<file path="src/rtl/kim_fifo_rr_arbiter.sv">
// rtl/kim_fifo_rr_arbiter.sv - 4-channel round-robin burst arbiter feeding a FIFO write port
// Optional per-channel grant counters are enabled by defining KIM_FIFO_ARB_STAT_EN.
module kim_fifo_rr_arbiter #(
    parameter int FIFO_DATA_LENGTH = 32,
    parameter int ARB_BURST_MAX    = 4
) (
    input  logic                          clk,
    input  logic                          rst,
    input  logic [3:0]                    s_valid,
    output logic [3:0]                    s_ready,
    input  logic [4*FIFO_DATA_LENGTH-1:0] s_data,
    output logic                          m_valid,
    input  logic                          m_ready,
    output logic [FIFO_DATA_LENGTH-1:0]   m_data,
    output logic [1:0]                    m_ch
`ifdef KIM_FIFO_ARB_STAT_EN
    ,
    input  logic                          cnt_clr,
    output logic [63:0]                   grant_cnt
`endif
);
    typedef enum logic {S_IDLE, S_LOCK} state_t;

    localparam logic [8:0] BURST_MAX = 9'(ARB_BURST_MAX);

    state_t                      state_q, state_d;
    logic [1:0]                  rr_ptr_q, rr_ptr_d;
    logic [1:0]                  lock_ch_q, lock_ch_d;
    logic [7:0]                  beat_cnt_q, beat_cnt_d;
    logic [1:0]                  sel;
    logic [1:0]                  cand;
    logic                        hs;
    logic [FIFO_DATA_LENGTH-1:0] ch_data [4];

    for (genvar g = 0; g < 4; g++) begin : g_unpack
        assign ch_data[g] = s_data[g*FIFO_DATA_LENGTH +: FIFO_DATA_LENGTH];
    end

    // Scan from the lowest priority upward so the highest-priority requester wins last.
    always_comb begin
        sel  = rr_ptr_q;
        cand = rr_ptr_q;
        if (state_q == S_LOCK) begin
            sel = lock_ch_q;
        end else begin
            for (int i = 3; i >= 0; i--) begin
                cand = rr_ptr_q + 2'(i);
                if (s_valid[cand]) begin
                    sel = cand;
                end
            end
        end
    end

    assign m_valid = !rst && s_valid[sel];
    assign m_data  = ch_data[sel];
    assign m_ch    = sel;
    assign hs      = m_valid && m_ready;

    always_comb begin
        s_ready = 4'b0000;
        if (!rst) begin
            s_ready[sel] = m_ready;
        end
    end

    always_comb begin
        state_d    = state_q;
        rr_ptr_d   = rr_ptr_q;
        lock_ch_d  = lock_ch_q;
        beat_cnt_d = beat_cnt_q;
        if (state_q == S_IDLE) begin
            if (hs) begin
                if (ARB_BURST_MAX == 1) begin
                    rr_ptr_d = sel + 2'd1;
                end else begin
                    lock_ch_d  = sel;
                    beat_cnt_d = 8'd1;
                    state_d    = S_LOCK;
                end
            end
        end else begin
            // Owner dropping valid releases early; otherwise release on the final beat.
            if (!s_valid[lock_ch_q] || (hs && ({1'b0, beat_cnt_q} + 9'd1 >= BURST_MAX))) begin
                state_d    = S_IDLE;
                rr_ptr_d   = lock_ch_q + 2'd1;
                beat_cnt_d = 8'd0;
            end else if (hs) begin
                beat_cnt_d = beat_cnt_q + 8'd1;
            end
        end
    end

    always_ff @(posedge clk) begin
        if (rst) begin
            state_q    <= S_IDLE;
            rr_ptr_q   <= 2'd0;
            lock_ch_q  <= 2'd0;
            beat_cnt_q <= 8'd0;
        end else begin
            state_q    <= state_d;
            rr_ptr_q   <= rr_ptr_d;
            lock_ch_q  <= lock_ch_d;
            beat_cnt_q <= beat_cnt_d;
        end
    end

`ifdef KIM_FIFO_ARB_STAT_EN
    logic [15:0] cnt_q [4];

    // Clear has priority over a same-cycle grant; counters stick at all-ones.
    always_ff @(posedge clk) begin
        for (int n = 0; n < 4; n++) begin
            if (rst || cnt_clr) begin
                cnt_q[n] <= 16'd0;
            end else if (hs && sel == 2'(n) && cnt_q[n] != 16'hFFFF) begin
                cnt_q[n] <= cnt_q[n] + 16'd1;
            end
        end
    end

    assign grant_cnt = {cnt_q[3], cnt_q[2], cnt_q[1], cnt_q[0]};
`endif

endmodule

</file>
<file path="config.mk">
export PLATFORM = ihp-sg13g2
export DESIGN_NAME = kim_fifo_rr_arbiter
export DESIGN_NICKNAME = d
export VERILOG_FILES = /design/src/rtl/kim_fifo_rr_arbiter.sv
export SDC_FILE = /design/constraint.sdc
export NUM_CORES = 1
export LEC_CHECK = 0
export ABC_AREA = 0
export BUFFER_PORTS_ARGS = -buffer_cell sg13g2_buf_2
export CORE_UTILIZATION = 30
export DETAILED_ROUTE_END_ITERATION = 10
export HOLD_SLACK_MARGIN = 0.1
export PLACE_DENSITY = 0.64
export SLEW_MARGIN = 20
export SYNTH_ARGS = -nofsm -noshare
export SYNTH_HDL_FRONTEND = slang
export SYNTH_SLANG_ARGS = --single-unit
</file>
<file path="constraint.sdc">
create_clock -name clk -period 1.75 [get_ports clk]
set_input_delay 0.175 -clock clk [delete_from_list [all_inputs] [get_ports clk]]
set_output_delay 0.175 -clock clk [all_outputs]
set_load 0.02 [all_outputs]
</file>
==> results of run 1 <==
[worst max-delay path, cell delays in order, from the launching register on]
cell and delay [ps]:
dfrbpq_2 230, nand2b_1 100, o21ai_1 60, a221oi_1 200, a21oi_2 170, inv_8 60, buf_8 110, mux4_1 240
buf_2 110
[path summary, 6_finish.rpt]
check	from	to	slack, ps	depth (start not counted)
worst max-delay path	rr_ptr_q[1]	m_data[9]	130	8
worst min-delay path	rst	rr_ptr_q[1]	180	2
worst max register to register	rr_ptr_q[1]	beat_cnt_q[1]	400	7
worst min register to register	beat_cnt_q[3]	beat_cnt_q[3]	270	1
[flip-flops by register name (all words and copies together), names as in the netlist]
| name | flops |
|---|---|
| lock_ch_q | 2 |
| beat_cnt_q | 8 |
| rr_ptr_q | 2 |
| state_q | 1 |
[metal layers]
metal   global-route usage, %  wire (um)  vias up
Metal5                      0          0        -
Metal4                      0        112        0
Metal3                   14.4       5590       26
Metal2                   19.0       5590      909
Metal1                      -          -     1038
[timing repair]
| item | in CTS | in global routing |
|---|---|---|
| setup buffers | 0 | 3 |
| resized for setup | 1 | 7 |
| hold buffers | 0 | 0 |
| setup endpoints to repair | 6 | 28 |
| pin swaps | 0 | 2 |
| gates cloned | 0 | 0 |
[through the flow]
stage | hold slack, ps | worst slack [ps]
5_1_grt | 175 | 5.14
6_report | 175 | 129
4_1_cts | 174 | 4.10
3_5_place_dp | 266 | 138
3_3_place_gp | 263 | 156
2_1_floorplan | 234 | 346
[cells by family after synthesis]
family          after synthesis  share of synthesized area (%)
compound gates               24                           7.57
xor+xnor                      1                          0.469
buf+inv                      19                           9.57
flops                        13                           20.6
mux                          35                           41.8
other cells                   1                          0.235
simple gates                 65                           19.7
[placed cells by master (no fill, tap or decap), types with 2 or more instances in the layout]
cell        n
buf_2     177
mux4_1     33
tiehi      13
a21oi_1    12
dfrbpq_1   12
and2_1     11
buf_1      11
nor2_1     10
nand2_1    10
inv_1       8
o21ai_1     8
nand2b_1    6
nor2b_1     5
or2_1       5
nor3_1      4
buf_8       4
or4_1       3
buf_4       3
mux2_1      2
nand3_1     2
nor4_1      2
and3_1      2
[power by group through the flow]
stage                     Sequential, mW  Combinational, mW  Clock, mW
after floorplan                    0.431              0.599          0
after global placement             0.435              0.873          0
after detailed placement           0.435              0.881          0
after CTS                          0.429              0.884      0.133
after global routing               0.430              0.945      0.145
final                              0.430              0.897      0.128
[layout make-up]
cell class | instances | area (um^2) | share of cell area (%)
Clock inverter | 1 | 5.44 | 0.114
Timing Repair Buffer | 192 | 1780 | 37.3
Clock buffer | 3 | 43.5 | 0.912
Multi-Input combinational cell | 125 | 2150 | 45.0
Sequential cell | 13 | 639 | 13.4
Tie cell | 13 | 94.3 | 1.97
Inverter | 9 | 63.5 | 1.33
==> results.sh, run 1 <==
export IMPL_hp_class="in -> reg"
export IMPL_die_y_um=137
export IMPL_ys_warnings_count=1
export IMPL_dr_total_vias=1973
export IMPL_synth_seq_cells=13
export IMPL_swShare_pct=32.5
export IMPL_syn_area_um2=3090
export IMPL_grt_overflow=0
export IMPL_drt_first_pass_iters=4
export IMPL_clkPwrFrac_pct=8.8
export IMPL_synthDominantCellAreaShare_pct=40.7
export IMPL_crit_arrival_ps=1450
export IMPL_skew_ps=1.67
export IMPL_drt_iter0_drc=97
export IMPL_top_level_ports=174
export IMPL_postPlaceCellArea_um2=4670
export IMPL_nWellTaps=0
export IMPL_critical_path_class="reg -> out"
export IMPL_synth_top_area_cell="mux4_1"
export IMPL_fill_cells=594
export IMPL_drt_total_wl_mm=11.3
export IMPL_drive_gt1_share_pct=53.4
export IMPL_setup_viol_count_final=0
export IMPL_ant_nets=0
export IMPL_cts_inserted_buffers=3
export IMPL_wl_per_cell_um=31.7
export IMPL_cp_max_fo=8
export IMPL_synthTopCellsByArea="mux4_1, dfrbpq_1, buf_16"
export IMPL_hold_viol=0
export IMPL_antenna_found_initial=0
export IMPL_design_area_um2=4780
export IMPL_instances_no_fill=356
export IMPL_drc=0
export IMPL_final_nets=492
export IMPL_combPwrFrac_pct=61.7
export IMPL_cts_buffer_depth=2
export IMPL_hpwlAfterDp_mm=10.1
export IMPL_core_area_um2=9910
export IMPL_outcome="completed"
export IMPL_avgViaCountPerCell=5.54
export IMPL_grt_pass1_wl_mm=16.5
export IMPL_portBuffers=173
export IMPL_period_minus_slack_ps=1620
export IMPL_end_kind="output pin"
export IMPL_ctsHtreeMaxLevel=1
export IMPL_fp_dieArea_um2=18600
export IMPL_place_gp_congestion=0.646
export IMPL_fanout_violations=0
export IMPL_clk_pin_slew_worst_paths_ps=50
export IMPL_start_util_pct=31.2
export IMPL_syn2layout_area_growth_pct=54.5
export IMPL_netSwitchingPower_uw=473
export IMPL_rsz0062_at_grt="no"
export IMPL_final_util_pct=48.2
export IMPL_start_kind="register"
export IMPL_grt_max_degree=9
export IMPL_synth_most_common_cell="mux4_1"
export IMPL_grt_pass1_vias=2167
export IMPL_die_width_um=137
export IMPL_vdd_drop_max_mv=2.45
export IMPL_cts_tree="built"
export IMPL_power_density_nw_per_um2=304
export IMPL_seq_area_frac_synth_pct=20.6
export IMPL_clk_latency_ps=170
export IMPL_clock_fmax_mhz=617
export IMPL_intPower_uw=981
export IMPL_clockRootBuffer="buf_4"
export IMPL_p_leak_nw=355
export IMPL_synth_common_cells="mux4_1, dfrbpq_1, a21oi_1"
export IMPL_diodes=0
export IMPL_slew_limit_headroom_pct=85.1
export IMPL_dpl_cell_count=349
export IMPL_seqPwrFrac_pct=29.5
export IMPL_row_count=26
export IMPL_finalCritPeriodShare_pct=92.6
export IMPL_synth_cells=158
export IMPL_cts_sinks=13
export IMPL_synth_ff_type="dfrbpq_1"
export IMPL_max_cap_viol_count=0
export IMPL_tightest_slew_ps=374
export IMPL_finalSetupTns_ps=0
export IMPL_drv_slew=0
export IMPL_syn_avg_cell_area_um2=19.6
export IMPL_grtUsageTotal_pct=8.24
export IMPL_power_mw=1.45
export IMPL_synth_cell_types=35
export IMPL_required_ps=1570
(Power assumes the default switching activity.)
==> run 2, diff against run 1 <==
Settings changed: CORE_MARGIN set to 25.
==> run 2 against run 1 <==
Net effect:
- maximum frequency decreased by 1.1%
- clock power barely moved
- core utilization is 0.49 points higher
- hold slack gained 1.8 ps
- clock skew grew 1.6 ps
- combinational power is 3.5% higher
- sequential power about the same
- count of clock-buffer cells in the layout unchanged
- sequential share of layout area shrank 0.098 points
- cell area is 1.0% higher
- register-to-register slack is essentially flat
==> results.sh, run 2 (same netlist as run 1, synthesis figures left out) <==
export IMPL_outcome="completed"
export IMPL_fill_cells=616
export IMPL_clock_fmax_mhz=610
export IMPL_multi_input_area_um2=2150
export IMPL_fp_dieArea_um2=23000
export IMPL_portBuffers=173
export IMPL_crit_buf_inv=3
export IMPL_grt_max_degree=9
export IMPL_start_kind="register"
export IMPL_fanout_violations=0
export IMPL_finalSetupTns_ps=0
export IMPL_core_area_um2=9910
export IMPL_row_count=26
export IMPL_wl_metal3_mm=6.46
export IMPL_hold_viol=0
export IMPL_place_gp_congestion=0.669
export IMPL_crit_arrival_ps=1460
export IMPL_power_mw=1.49
export IMPL_ant_nets=0
export IMPL_hp_class="in -> reg"
export IMPL_cpPeakStageDelay_ps=230
export IMPL_top_register="beat_cnt_q"
export IMPL_final_util_pct=48.7
export IMPL_rsz0062_at_grt="no"
export IMPL_drv_slew=0
export IMPL_skew_ps=3.30
export IMPL_drt_first_pass_iters=4
export IMPL_netSwitchingPower_uw=487
export IMPL_drc=0
export IMPL_finalCritPeriodShare_pct=93.7
export IMPL_clockRootBuffer="buf_4"
export IMPL_max_cap_viol_count=0
export IMPL_power_density_nw_per_um2=308
export IMPL_wl_per_cell_um=35.0
export IMPL_hpwlAfterDp_mm=11.3
export IMPL_ctsHtreeMaxLevel=1
export IMPL_die_y_um=152
export IMPL_intPower_uw=1000
export IMPL_drive_gt1_share_pct=54.4
export IMPL_p_leak_nw=348
export IMPL_avgViaCountPerCell=5.44
export IMPL_cp_max_fo=8
export IMPL_timing_final_ws_setup_ps=111
export IMPL_swShare_pct=32.7
export IMPL_nWellTaps=0
export IMPL_combPwrFrac_pct=62.4
export IMPL_dr_total_vias=1931
export IMPL_largest_reg_flops=8
export IMPL_syn2layout_area_growth_pct=56.1
export IMPL_grt_pass1_vias=2096
export IMPL_cts_inserted_buffers=3
export IMPL_cts_tree="built"
export IMPL_crit_chain="nor2b_1 -> nand2b_1 -> a221oi_1 -> a21oi_2 -> inv_8 -> buf_8 -> mux4_1 -> buf_2"
export IMPL_seqPwrFrac_pct=28.9
export IMPL_area_sequential_um2=640
export IMPL_cts_sinks=13
export IMPL_wl_metal2_mm=5.77
export IMPL_critPathTopFamily="compound AO/OA/AOI/OAI gates"
export IMPL_reg_top3="beat_cnt_q: 8 flops, lock_ch_q: 2 flops, rr_ptr_q: 2 flops"
export IMPL_dp_slack_ps=74.6
export IMPL_final_cell_mix="buf_2, mux4_1, tiehi"
export IMPL_top_level_ports=174
export IMPL_diodes=0
export IMPL_grt_pass1_wl_mm=16.7
export IMPL_required_ps=1570
export IMPL_final_nets=491
export IMPL_antenna_found_initial=0
export IMPL_start_util_pct=31.2
export IMPL_drt_total_wl_mm=12.4
export IMPL_cts_buffer_depth=2
export IMPL_clkPwrFrac_pct=8.7
export IMPL_grtUsageTotal_pct=6.84
export IMPL_cp_slowest_cell="a221oi_1"
export IMPL_end_kind="output pin"
export IMPL_slew_limit_headroom_pct=83.8
export IMPL_period_minus_slack_ps=1640
export IMPL_clk_latency_ps=170
export IMPL_die_width_um=152
export IMPL_wl_metal4_um=201
export IMPL_drt_iter0_drc=117
export IMPL_layout_commonest_cell="buf_2"
export IMPL_critical_path_class="reg -> out"
export IMPL_tightest_slew_ps=406
export IMPL_grt_overflow=0
export IMPL_vdd_drop_max_mv=6.26
export IMPL_setup_viol_count_final=0
export IMPL_clk_pin_slew_worst_paths_ps=50
-- run 2: routing by layer --
layer / global-route usage (%) / part of all wire [%]
Metal2: 14.9 / 46
Metal3: 12.5 / 52
Metal5: 0 / 0
Metal4: 0.136 / 1.6
-- run 2: final cells by class --
| cell class | instances | share of cell area (%) |
|---|---|---|
| flip-flops and latches | 13 | 13.3 |
| repair buffers | 191 | 37.8 |
| multi-input cells | 125 | 44.6 |
| inverters | 9 | 1.39 |
| clock buffers | 3 | 0.902 |
| clock inverters | 1 | 0.113 |
| tie cells | 13 | 1.95 |
-- run 2: timing repair --
item / 4_1_cts / 5_1_grt
hold buffers: 0 / 0
resized for setup: 5 / 11
cloned: 0 / 0
pin swaps: 2 / 2
endpoints found under the setup margin: 29 / 30
setup buffers: 2 / 0
-- run 2: final timing paths --
check | startpoint | to | slack (ps) | cells after the start
max | rr_ptr_q[0] | m_data[6] | 110 | 8
min | rst | rr_ptr_q[1] | 180 | 2
max reg2reg | rr_ptr_q[0] | beat_cnt_q[0] | 390 | 7
min reg2reg | beat_cnt_q[3] | beat_cnt_q[3] | 270 | 1
-- run 2: power by group through the flow --
stage          clock network, mW  registers [mW]  logic, mW
2_1_floorplan                  0           0.431      0.599
3_3_place_gp                   0           0.435      0.884
3_5_place_dp                   0           0.434      0.892
4_1_cts                    0.135           0.428      0.901
5_1_grt                    0.143           0.430      0.979
6_report                   0.129           0.429      0.928
-- run 2: stage by stage --
step | std cells | hold WS [ps] | cell area [um^2]
after detailed placement | 349 | 264 | 4670
after floorplan | 170 | 234 | 3180
final | 355 | 177 | 4830
after global placement | 349 | 263 | 4670
after CTS | 355 | 170 | 4750
after global routing | 355 | 176 | 4830
==> run 3, diff against run 2 <==
Settings changed: CORE_UTILIZATION 30 to 40, CTS_BUF_LIST set to sg13g2_buf_8, PLACE_DENSITY 0.64 to 0.81.
==> run 3 against run 2 <==
Net effect:
- global-route usage rose by 1.8 points
- combinational power down 4.5%
- cell area decreased by 1.4%
- hold slack better by 59 ps
- non-clock buffer count stayed put
- largest power group unchanged
- clock power is 53% higher
- first-iteration DRC count is 12% higher
- register-to-register slack got worse by 40 ps
- clock skew fell by 0.69 ps
==> results.sh, run 3 (same netlist as run 1, synthesis figures left out) <==
export IMPL_outcome="completed"
export IMPL_combPwrFrac_pct=58.4
export IMPL_cts_buffer_depth=2
export IMPL_drv_slew=0
export IMPL_top_level_ports=174
export IMPL_fill_cells=363
export IMPL_grtUsageTotal_pct=8.61
export IMPL_netSwitchingPower_uw=483
export IMPL_cp_max_fo=7
export IMPL_dp_slack_ps=77.1
export IMPL_required_ps=1570
export IMPL_power_density_nw_per_um2=319
export IMPL_drt_iter0_drc=131
export IMPL_drc=0
export IMPL_grt_overflow=0
export IMPL_setup_viol_count_final=0
export IMPL_worst_r2r_setup_slack_ps=350
export IMPL_syn2layout_area_growth_pct=53.9
export IMPL_hp_class="in -> reg"
export IMPL_clk_pin_slew_worst_paths_ps=30
export IMPL_nWellTaps=0
export IMPL_end_kind="output pin"
export IMPL_cts_sinks=13
export IMPL_start_kind="register"
export IMPL_p_leak_nw=197
export IMPL_area_sequential_um2=639
export IMPL_ant_nets=0
export IMPL_clock_fmax_mhz=614
export IMPL_hpwlAfterDp_mm=11.5
export IMPL_antenna_found_initial=0
export IMPL_tightest_slew_ps=332
export IMPL_fanout_violations=0
export IMPL_max_cap_viol_count=0
export IMPL_drive_gt1_share_pct=53.0
export IMPL_finalSetupTns_ps=0
export IMPL_swShare_pct=31.8
export IMPL_clkPwrFrac_pct=13.1
export IMPL_layout_commonest_cell="buf_2"
export IMPL_grt_max_degree=9
export IMPL_top_register="beat_cnt_q"
export IMPL_die_y_um=138
export IMPL_start_util_pct=42.6
export IMPL_skew_ps=2.61
export IMPL_avgViaCountPerCell=5.39
export IMPL_drt_total_wl_mm=12.6
export IMPL_critical_path_class="reg -> out"
export IMPL_multi_input_area_um2=2150
export IMPL_cts_inserted_buffers=3
export IMPL_clockRootBuffer="buf_8"
export IMPL_cts_tree="built"
export IMPL_intPower_mw=1.03
export IMPL_hold_viol=0
export IMPL_die_width_um=138
export IMPL_largest_reg_flops=8
export IMPL_holdPathStages=2
export IMPL_final_cell_mix="buf_2, mux4_1, tiehi"
export IMPL_row_count=22
export IMPL_rsz0062_at_grt="no"
export IMPL_diodes=0
export IMPL_ctsHtreeMaxLevel=1
export IMPL_finalCritPeriodShare_pct=93.0
export IMPL_clk_latency_ps=130
export IMPL_slew_limit_headroom_pct=86.8
export IMPL_vdd_drop_max_mv=2.78
export IMPL_dr_total_vias=1915
export IMPL_seqPwrFrac_pct=28.5
export IMPL_ff2ff_path_depth=8
export IMPL_drt_first_pass_iters=4
export IMPL_grt_pass1_vias=2115
export IMPL_timing_final_ws_setup_ps=122
export IMPL_power_mw=1.52
export IMPL_fp_dieArea_um2=19000
export IMPL_reg_top3="beat_cnt_q: 8 flops, lock_ch_q: 2 flops, rr_ptr_q: 2 flops"
export IMPL_final_nets=491
export IMPL_period_minus_slack_ps=1630
export IMPL_place_gp_congestion=0.674
export IMPL_crit_arrival_ps=1450
export IMPL_wl_per_cell_um=35.5
export IMPL_core_area_um2=7260
export IMPL_portBuffers=173
export IMPL_grt_pass1_wl_mm=17.5
==> run 3: metrics by stage <==
step                hold WS (ps)  util (%)  instance area, um^2  std cells
finish                       236      65.5                 4760        355
global route                 237      65.5                 4760        355
CTS                          223      65.1                 4730        353
detailed placement           266      63.9                 4640        348
global placement             262      63.9                 4640        348
floorplan                    234         -                 3180        170
==> run 3: area by class of cell <==
cell class	instances	area share (%)
tie cells	13	1.98
clock buffers	3	1.49
clock inverters	1	0.114
inverters	9	1.33
flip-flops and latches	13	13.4
repair buffers	191	36.4
multi-input cells	125	45.2
==> run 3: repair_timing <==
action,4_1_cts,5_1_grt
setup buffers,1,2
gates resized for setup,0,4
pin swaps,1,2
hold buffers,0,0
endpoints found under the setup margin,7,30
==> run 3: final timing paths <==
check	start	end
setup / recovery	rr_ptr_q[1]	m_data[25]
hold / removal	rst	rr_ptr_q[1]
setup reg to reg	rr_ptr_q[1]	beat_cnt_q[1]
hold reg to reg	beat_cnt_q[3]	beat_cnt_q[3]
==> run 3: routing by layer <==
| layer | vias to the layer above | global-route usage (%) | routed length, um |
|---|---|---|---|
| Metal1 | 1041 | - | - |
| Metal2 | 829 | 19.3 | 6120 |
| Metal3 | 45 | 15.2 | 6200 |
| Metal4 | 0 | 0.328 | 280 |
| Metal5 | - | 0 | 0 |
==> run 3: power groups by stage <==
stage | logic [mW] | registers [mW] | clock network [mW]
6_report | 0.886 | 0.433 | 0.198
5_1_grt | 0.937 | 0.434 | 0.213
4_1_cts | 0.882 | 0.432 | 0.203
3_5_place_dp | 0.880 | 0.436 | 0
3_3_place_gp | 0.866 | 0.436 | 0
2_1_floorplan | 0.599 | 0.431 | 0
==> run 3: critical path: stages, from the launching register on <==
cell and delay [ps]:
dfrbpq_2 220, nand2b_1 100, o21ai_1 70, a221oi_1 200
a21oi_2 160, inv_8 60, buf_4 150, mux4_1 250
buf_2 110
